**config.mk**
```make
export PLATFORM = asap7
export DESIGN_NAME = ram_port_arbiter
export DESIGN_NICKNAME = d
export VERILOG_FILES = /design/src/rtl/ram_port_arbiter.sv
export SDC_FILE = /design/constraint.sdc
export NUM_CORES = 1
export LEC_CHECK = 0
export ABC_AREA = 1
export BUFFER_PORTS_ARGS = -buffer_cell BUFx2_ASAP7_75t_R
export CAP_MARGIN = 20
export CORE_MARGIN = 1
export CORE_UTILIZATION = 50
export CORNER = TC
export CTS_CLUSTER_SIZE = 16
export DETAILED_ROUTE_END_ITERATION = 10
export PLACE_DENSITY = 0.94
export REMOVE_ABC_BUFFERS = 1
export SKIP_LAST_GASP = 1
export SYNTH_ARGS = -nofsm -noshare
export SYNTH_HDL_FRONTEND = slang
export SYNTH_SLANG_ARGS = --single-unit
```
**constraint.sdc**
```tcl
# times in ps, capacitances in fF
create_clock -name CLK -period 830 [get_ports CLK]
set_clock_uncertainty 20 [all_clocks]
set_input_delay 249 -clock CLK [delete_from_list [all_inputs] [get_ports CLK]]
set_output_delay 249 -clock CLK [all_outputs]
set_load 0.5 [all_outputs]
```
**src/rtl/ram_port_arbiter.sv**
```systemverilog
// Two-client arbiter in front of a simple dual-port RAM (port A write, port B registered read).
// Writes and reads are arbitrated independently, each with its own round-robin pointer.
module ram_port_arbiter #(
    parameter int AW = 8,
    parameter int DW = 4
) (
    input  logic          CLK,
    input  logic          RSTN,
    input  logic          C0_REQ,
    input  logic          C0_WE,
    input  logic [AW-1:0] C0_ADDR,
    input  logic [DW-1:0] C0_WDATA,
    input  logic          C1_REQ,
    input  logic          C1_WE,
    input  logic [AW-1:0] C1_ADDR,
    input  logic [DW-1:0] C1_WDATA,
    output logic          C0_GNT,
    output logic          C1_GNT,
    output logic          C0_RVALID,
    output logic          C1_RVALID,
    output logic [DW-1:0] RDATA,
    output logic [AW-1:0] MEM_ADDRA,
    output logic          MEM_WEA,
    output logic [DW-1:0] MEM_DIN,
    output logic [AW-1:0] MEM_ADDRB,
    input  logic [DW-1:0] MEM_DOUT
);

    logic          wptr_q, wptr_d;
    logic          rptr_q, rptr_d;
    logic          v1_q, v1_d, own1_q, own1_d;
    logic          v2_q, v2_d, own2_q, own2_d;
    logic [DW-1:0] rdata_q, rdata_d;
    logic [AW-1:0] addrb_q, addrb_d;

    logic wreq0, wreq1, rreq0, rreq1;
    logic wg0, wg1, rg0, rg1;

    // Requests are masked while in reset so no grant can leak out.
    assign wreq0 = RSTN & C0_REQ &  C0_WE;
    assign wreq1 = RSTN & C1_REQ &  C1_WE;
    assign rreq0 = RSTN & C0_REQ & ~C0_WE;
    assign rreq1 = RSTN & C1_REQ & ~C1_WE;

    assign wg0 = wreq0 & (~wreq1 | ~wptr_q);
    assign wg1 = wreq1 & (~wreq0 |  wptr_q);
    assign rg0 = rreq0 & (~rreq1 | ~rptr_q);
    assign rg1 = rreq1 & (~rreq0 |  rptr_q);

    assign C0_GNT = wg0 | rg0;
    assign C1_GNT = wg1 | rg1;

    assign MEM_WEA   = wg0 | wg1;
    assign MEM_ADDRA = wg1 ? C1_ADDR  : C0_ADDR;
    assign MEM_DIN   = wg1 ? C1_WDATA : C0_WDATA;
    assign MEM_ADDRB = addrb_d;

    assign C0_RVALID = RSTN & v2_q & ~own2_q;
    assign C1_RVALID = RSTN & v2_q &  own2_q;
    assign RDATA     = rdata_q;

    always_comb begin
        wptr_d  = wptr_q;
        rptr_d  = rptr_q;
        addrb_d = addrb_q;
        if (wg0) wptr_d = 1'b1;
        else if (wg1) wptr_d = 1'b0;
        if (rg0) begin
            rptr_d  = 1'b1;
            addrb_d = C0_ADDR;
        end else if (rg1) begin
            rptr_d  = 1'b0;
            addrb_d = C1_ADDR;
        end
        // Stage 1 marks the cycle MEM_DOUT is valid; stage 2 presents RDATA.
        v1_d    = rg0 | rg1;
        own1_d  = rg1;
        v2_d    = v1_q;
        own2_d  = own1_q;
        rdata_d = v1_q ? MEM_DOUT : rdata_q;
    end

    always_ff @(posedge CLK) begin
        if (!RSTN) begin
            wptr_q  <= 1'b0;
            rptr_q  <= 1'b0;
            v1_q    <= 1'b0;
            own1_q  <= 1'b0;
            v2_q    <= 1'b0;
            own2_q  <= 1'b0;
            rdata_q <= '0;
            addrb_q <= '0;
        end else begin
            wptr_q  <= wptr_d;
            rptr_q  <= rptr_d;
            v1_q    <= v1_d;
            own1_q  <= own1_d;
            v2_q    <= v2_d;
            own2_q  <= own2_d;
            rdata_q <= rdata_d;
            addrb_q <= addrb_d;
        end
    end

endmodule
```
==> flow_metrics.tcl, run 1 <==
set metrics [dict create \
    status "complete, no violations" \
    fp-row-count 22 \
    synth_area_um2 19.1 \
    cts_hold_buffers 0 \
    synth_xor_area_share_pct 0 \
    m3_usage_pct 14.3 \
    vias_per_cell 5.65 \
    drc 0 \
    ys_types 21 \
    cts_resized 0 \
    path_max_fanout 11 \
    leakagePower_nw 19.3 \
    drv_slew 0 \
    wl_per_cell_um 1.36 \
    die_area_um2 66.8 \
    power_mw 0.0604 \
    ys_seq_elements 18 \
    clockBufferDepth 2 \
    dr_wl_m3_um 170 \
    hp-start "own1_q" \
    synthTopCellsByArea "DFFHQNx1 28%, NAND2x1 17%, AOI21x1 10%" \
    tns_ps 0 \
    ant_nets 0 \
    yosysTopAreaCell "DFFHQNx1" \
    dp_hpwl_um 314 \
    rsz0062_at_grt "no" \
    yosysMostFrequentCell "NAND2x1" \
    period_minus_slack_ps 756 \
    vdd_drop_max_mv 0.823 \
    clkSinkCount 18 \
    tightest_slew_ps 134 \
    timing.final.crit_share_pct 91.0 \
    regArea_um2 5.25 \
    max_stage_delay_ps 47 \
    drive_gt1_share_pct 36.8 \
    track_usage_pct 6.93 \
    core_um2 36.2 \
    grt_pass1_vias 1510 \
    portBuffers 62 \
    multi_input_comb_area_um2 12.1 \
    finalSetupViolCount 0 \
    grt.m2_usage_pct 11.8 \
    critPathSlowestCell "NAND2x2" \
    reg2reg_to "addrb_q[0]" \
    gr-total-overflow 0 \
    max-cap-violations 0 \
    synth_common_cells "37 x NAND2x1, 26 x INVx1, 18 x DFFHQNx1, 17 x AOI21x1" \
    syn_inst 163 \
    path_buf_inv 2 \
    synth_compound_area_share_pct 25.3 \
    wirelength_um 364 \
    clk_pin_slew_ps 29 \
    path_delay_family "simple AND/OR/NAND/NOR gates" \
    synth_top_area_share_pct 27.5 \
    fin_nets 259 \
    r2r_cells 5 \
    top_usage_layer "M3" \
    grt_first_pass_wirelength_um 601 \
    yosysWarnings 1 \
    ys.flop_type "DFFHQNx1" \
    r2r_slack_ps 599 \
    start_util_pct 52.6 \
    startpoint_type "input pin" \
    end_kind "output pin" \
    whs_endpoint "own2_q" \
    postCtsSetupBuffers 0 \
    postSynthAreaPerCell_um2 0.117 \
    synthToLayoutAreaGrowth_pct 28.8 \
    reg2reg_from "rptr_q" \
    hold_violations 0 \
    cts_buffers 3 \
    fmax_mhz 1320 \
    wl_m2_um 119 \
    grt_start_max_net_pins 26 \
    die_x_um 8.17 \
    root_buffer "BUFx2" \
    die_h_um 8.17 \
    cts_max_level 1 \
    yosys.area_share.adder_pct 0 \
    place.gp.congestion 0.504 \
    cp_data_arrival_time_ps 487 \
    synth_comb_area_leader "simple AND/OR/NAND/NOR gates" \
    power_density_nw_per_um2 2460 \
    m4_length_um 55 \
    synth_simple_gate_area_share_pct 37.9 \
    route.vias.total 1508 \
    diodes 0 \
    crit_required_ps 561 \
    cts_tree "built" \
    path_cells "BUFx2 > NAND2x2 > NOR2x2 > NAND2x2 > AND2x4 > NAND2x1 > NAND2x1 > BUFx2" \
    min_path_cells 1 \
    relSlewSlack_pct 58.2 \
    worstHoldPathType "flop to flop" \
    n_fill_cell 209 \
    grtUsagem4_pct 5.26 \
    ioPinCount 63 \
    criticalPathCategory "input pin to output pin" \
    worst_skew_pair.late_latency_ps 44 \
    drtIter0Drc 6 \
    yosysSeqAreaShare_pct 27.5 \
    firstDrtPassIters 3 \
    async_flop_share_pct 0 \
]
-- state kept, by name, indices dropped and copies added (netlist names) --
| name | count |
|---|---|
| own1_q | 1 |
| own2_q | 1 |
| addrb_q | 8 |
| wptr_q | 1 |
| RDATA | 4 |
| v2_q | 1 |
| rptr_q | 1 |
| v1_q | 1 |
-- worst max path at each step --
stage               depth (start not counted)  start      endpoint
finish                                      8   RSTN  MEM_ADDRB[4]
global route                                8   RSTN  MEM_ADDRB[7]
CTS                                         8   RSTN  MEM_ADDRB[4]
detailed placement                          8   RSTN  MEM_ADDRB[4]
global placement                            8   RSTN  MEM_ADDRB[1]
floorplan                                   5   RSTN  MEM_ADDRA[0]
-- per-layer routing --
metal  part of all wire, %  vias up
M4                      15       24
M6                       0        0
M2                      33      747
M7                       0        -
M1                       -      638
M5                     4.9        0
M3                      47       99
-- final cells by class --
cell class,count,area share (%)
multi-input cells,113,49.1
flip-flops and latches,18,21.4
repair buffers,63,18.8
well taps,44,5.23
inverters,26,4.63
clock buffers,3,0.891
-- kinds of logic after synthesis --
group,Yosys count
AOI/OAI and AO/OA,44
buffers and inverters,32
DFF,18
and+or+nand+nor,69
-- worst register-to-register path: stages, from the launching register on --
cell and delay, ps:
DFFHQNx1 60, INVx1 26, NAND2x2 39, AND2x4 39, NAND2x1 19, AOI21x1 14
-- placed cells by master (no fill, tap or decap), drive strengths merged --
master  count
BUF        66
NAND2      40
INV        26
DFFHQN     18
AOI21      17
NOR2       14
AO21       11
NOR3        9
OAI21       8
OA211       4
OA21        3
AND3        3
AND2        2
OR3         1
AOI211      1
-- through the flow --
step	instance area [µm²]	hold slack [ps]	util (%)	std cells	worst slack [ps]
after CTS	24.6	29.5	67.7	267	75.5
after detailed placement	24.3	30.0	67.1	264	75.6
after global placement	24.3	29.0	67.1	264	80.0
after global routing	24.6	30.8	67.7	267	64.3
final	24.6	28.6	67.7	267	74.3
after floorplan	18.4	28.9	-	157	138
-- report_power, final --
group	total (mW)	switching (mW)	internal [mW]
Combinational	0.0204	0.0105	0.00990
Clock	0.0112	0.00742	0.00378
Sequential	0.0288	0.00119	0.0276
Total	0.0604	0.0191	0.0413
Power figures use the tool's default switching activity.
==> run 2, diff against run 1 <==
--- a/config.mk
+++ b/config.mk
@@ -9,11 +9,11 @@
 export BUFFER_PORTS_ARGS = -buffer_cell BUFx2_ASAP7_75t_R
 export CAP_MARGIN = 20
 export CORE_MARGIN = 1
-export CORE_UTILIZATION = 50
+export CORE_UTILIZATION = 44
 export CORNER = TC
 export CTS_CLUSTER_SIZE = 16
 export DETAILED_ROUTE_END_ITERATION = 10
-export PLACE_DENSITY = 0.94
+export PLACE_DENSITY = 0.88
 export REMOVE_ABC_BUFFERS = 1
 export SKIP_LAST_GASP = 1
 export SYNTH_ARGS = -nofsm -noshare
==> constraint.sdc (replaced) <==
# times in ps, capacitances in fF
create_clock -name CLK -period 657 [get_ports CLK]
set_clock_uncertainty 20 [all_clocks]
set_input_delay 197.1 -clock CLK [delete_from_list [all_inputs] [get_ports CLK]]
set_output_delay 197.1 -clock CLK [all_outputs]
set_load 0.5 [all_outputs]
==> flow_metrics.tcl, run 2 (synthesis gave the netlist of run 1 again) <==
set metrics [dict create \
    status "complete, no violations" \
    track_usage_pct 6.72 \
    end_kind "output pin" \
    dr_wl_m3_um 161 \
    synthToLayoutAreaGrowth_pct 31.4 \
    worst_slack_ps 36.9 \
    startpoint_type "input pin" \
    worstHoldPathType "flop to flop" \
    max-cap-violations 0 \
    largest_reg_flops 8 \
    cp_data_arrival_time_ps 403 \
    cts_hold_buffers 0 \
    clockBufferDepth 2 \
    drc 0 \
    grt_start_max_net_pins 20 \
    dpl_cell_area_um2 24.7 \
    die_area_um2 73.6 \
    hold_violations 0 \
    worst_skew_pair.late_latency_ps 45 \
    rsz0062_at_grt "no" \
    clkPwrFrac_pct 22.3 \
    postCtsSetupBuffers 0 \
    period_minus_slack_ps 620 \
    place.gp.congestion 0.531 \
    cts_buffers 3 \
    wl_m2_um 148 \
    p_seq_share_pct 45.1 \
    wirelength_um 383 \
    sw_frac_of_total_pct 31.5 \
    ioPinCount 63 \
    cts_resized 0 \
    wl_per_cell_um 1.39 \
    switchingPower_mw 0.0254 \
    dp_cells 271 \
    fin_area_um2 25.0 \
    tightest_slew_ps 137 \
    firstDrtPassIters 2 \
    ant_nets 0 \
    finalNonFillerCells 275 \
    combPwrFrac_pct 32.5 \
    dp_hpwl_um 322 \
    grt_pass1_vias 1562 \
    route.vias.total 1529 \
    drv_slew 0 \
    tns_ps 0 \
    leakagePower_nw 19.9 \
    vias_per_cell 5.56 \
    max_flop_register "addrb_q" \
    final_common_cell "BUFx2" \
    power_density_nw_per_um2 3220 \
    drive_gt1_share_pct 37.9 \
    diodes 0 \
    final_util_pct 59.2 \
    timing.final.crit_share_pct 94.4 \
    relSlewSlack_pct 57.2 \
    fin_nets 262 \
    post-place-ws_ps 40.0 \
    clkSinkCount 18 \
    root_buffer "BUFx2" \
    criticalPathCategory "input pin to output pin" \
    clk_pin_slew_ps 32 \
    die_h_um 8.58 \
    cts_max_level 1 \
    die_x_um 8.58 \
    crit_required_ps 440 \
    drtIter0Drc 25 \
    portBuffers 62 \
    fp-row-count 24 \
    start_util_pct 45.0 \
    fmax_mhz 1610 \
    vdd_drop_max_mv 0.680 \
    finalSetupViolCount 0 \
    m4_length_um 61 \
    power_mw 0.0806 \
    path_max_fanout 19 \
    core_um2 42.3 \
    p_int_mw 0.0552 \
    layout_common_cells "65 x BUFx2, 37 x NAND2x1, 26 x INVx1" \
    gr-total-overflow 0 \
    grt_first_pass_wirelength_um 648 \
    cts_tree "built" \
    hold-worst-slack_ps 28.2 \
]
==> run 2: cell count changes in the layout (fill, tap and decap cells not counted) <==
cell and delta:
BUFx3 +3, BUFx4f +1
==> run 2: final timing paths <==
| check | start | end | slack [ps] | cells past startpoint |
|---|---|---|---|---|
| setup / recovery | RSTN | MEM_ADDRA[1] | 37 | 8 |
| hold / removal | own1_q | own2_q | 28 | 1 |
| setup reg to reg | rptr_q | addrb_q[1] | 423 | 5 |
| hold reg to reg | own1_q | own2_q | 28 | 1 |
==> run 2: layer usage <==
metal  part of all wire (%)  up-vias  track usage (%)
M1                        -      645                -
M2                       39      780             13.7
M3                       42       87             12.0
M4                       16       17             5.54
M5                      2.9        0             1.78
M6                        0        0                0
M7                        0        -                0
==> run 2: layout make-up <==
class | count | area (µm²)
inverter | 26 | 1.14
tap | 48 | 1.40
sequential | 18 | 5.25
timing repair buffer | 66 | 4.87
multi-input combinational | 113 | 12.1
fill | 250 | 17.3
clock buffer | 4 | 0.335
==> run 2: power groups by stage <==
stage | Combinational, mW | Sequential (mW) | Clock [mW]
global placement | 0.0261 | 0.0377 | 0
finish | 0.0262 | 0.0364 | 0.0180
detailed placement | 0.0264 | 0.0378 | 0
global route | 0.0276 | 0.0365 | 0.0193
floorplan | 0.0148 | 0.0376 | 0
CTS | 0.0265 | 0.0364 | 0.0181
==> run 2: critical path: stages <==
cell     delay, ps
BUFx2           30
NAND2x2         33
NOR2x2          18
AOI21x1         16
BUFx3           40
NOR2x1          17
AO21x1          24
BUFx2           19
==> run 3, diff against run 2 <==
--- a/config.mk
+++ b/config.mk
@@ -6,7 +6,7 @@
 export NUM_CORES = 1
 export LEC_CHECK = 0
 export ABC_AREA = 1
-export BUFFER_PORTS_ARGS = -buffer_cell BUFx2_ASAP7_75t_R
+export BUFFER_PORTS_ARGS = -buffer_cell BUFx4_ASAP7_75t_R
 export CAP_MARGIN = 20
 export CORE_MARGIN = 1
 export CORE_UTILIZATION = 44
==> flow_metrics.tcl, run 3 (synthesis gave the netlist of run 1 again) <==
set metrics [dict create \
    clk_pin_slew_ps 32 \
    leakagePower_nw 23.4 \
    cp_data_arrival_time_ps 408 \
    wirelength_um 398 \
    fmax_mhz 1600 \
    power_density_nw_per_um2 3160 \
    firstDrtPassIters 4 \
    clockBufferDepth 2 \
    period_minus_slack_ps 625 \
    core_um2 42.3 \
    clkSinkCount 18 \
    max_flop_register "addrb_q" \
    vias_per_cell 5.43 \
    worstHoldPathType "flop to flop" \
    n_fill_cell 242 \
    postCtsSetupBuffers 0 \
    wl_per_cell_um 1.45 \
    max-cap-violations 0 \
    hold_violations 0 \
    dp_hpwl_um 333 \
    die_area_um2 73.6 \
    route.vias.total 1493 \
    drive_gt1_share_pct 37.9 \
    status "complete, no violations" \
    diodes 0 \
    vdd_drop_max_mv 0.646 \
    drv_slew 0 \
    cts_max_level 1 \
    final_common_cell "BUFx4" \
    hold-worst-slack_ps 28.1 \
    drtIter0Drc 31 \
    worst_skew_pair.late_latency_ps 45 \
    fp-row-count 24 \
    ant_nets 0 \
    tightest_slew_ps 135 \
    start_util_pct 45.0 \
    grt_pass1_vias 1530 \
    finalSetupViolCount 0 \
    crit_required_ps 440 \
    ioPinCount 63 \
    cts_tree "built" \
    cts_resized 0 \
    rsz0062_at_grt "no" \
    grt_start_max_net_pins 20 \
    path_max_fanout 19 \
    portBuffers 62 \
    layout_common_cells "62 x BUFx4, 37 x NAND2x1, 26 x INVx1" \
    grt_first_pass_wirelength_um 666 \
    cts_hold_buffers 0 \
    gr-total-overflow 0 \
    die_h_um 8.58 \
    tns_ps 0 \
    root_buffer "BUFx2" \
    place.gp.congestion 0.529 \
    drc 0 \
    largest_reg_flops 8 \
    track_usage_pct 6.91 \
    synthToLayoutAreaGrowth_pct 40.9 \
    end_kind "output pin" \
    cts_buffers 3 \
    fin_nets 262 \
    startpoint_type "input pin" \
    criticalPathCategory "input pin to output pin" \
    die_x_um 8.58 \
    timing.final.crit_share_pct 95.2 \
    relSlewSlack_pct 57.8 \
]
-- run 3: cell count changes in the layout (fill, tap and decap cells not counted) --
| cell | previous run | this run |
|---|---|---|
| BUFx2 | 65 | 3 |
| BUFx4 | 0 | 62 |
-- run 3: worst max-delay path: stages --
cell	delay (ps)
BUFx4	31
NAND2x2	29
NOR2x2	19
AOI21x1	17
BUFx3	40
NOR2x1	19
AO21x1	24
BUFx4	26
-- run 3: metal layers --
layer | GRT usage [%] | vias to the layer above | routed length (µm)
M7 | 0 | - | 0
M6 | 0 | 0 | 0
M5 | 1.90 | 0 | 10
M4 | 5.65 | 15 | 67
M3 | 12.9 | 82 | 176
M2 | 13.4 | 751 | 144
M1 | - | 645 | -
-- run 3: path summary, 6_finish.rpt --
path	startpoint	to	slack (ps)	depth (start not counted)
worst max-delay path	RSTN	MEM_DIN[1]	32	8
worst min register to register	own1_q	own2_q	28	1
worst min-delay path	own1_q	own2_q	28	1
worst max register to register	rptr_q	addrb_q[0]	422	5
-- run 3: report_power, final --
| part | internal, mW | total, mW | switching (mW) |
|---|---|---|---|
| sequential | 0.0349 | 0.0364 | 0.00152 |
| combinational | 0.0173 | 0.0308 | 0.0134 |
| clock | 0.00750 | 0.0178 | 0.0103 |
| total | 0.0597 | 0.0850 | 0.0253 |
-- run 3: per-stage QoR --
step	area, µm²	cells	worst slack (ps)	power [mW]	util [%]
after floorplan	18.4	157	68.3	0.0525	-
after global placement	26.5	271	39.9	0.0684	62.6
after detailed placement	26.5	271	34.7	0.0688	62.6
after CTS	26.9	275	34.0	0.0856	63.4
after global routing	26.9	275	23.2	0.0880	63.4
final	26.9	275	31.7	0.0850	63.4
-- run 3: layout make-up --
class / instances / area [µm²] / share of cell area (%)
inverters: 26 / 1.14 / 4.23
repair buffers: 66 / 6.68 / 24.9
well taps: 48 / 1.40 / 5.21
flip-flops and latches: 18 / 5.25 / 19.5
multi-input cells: 113 / 12.1 / 44.9
clock buffers: 4 / 0.335 / 1.25
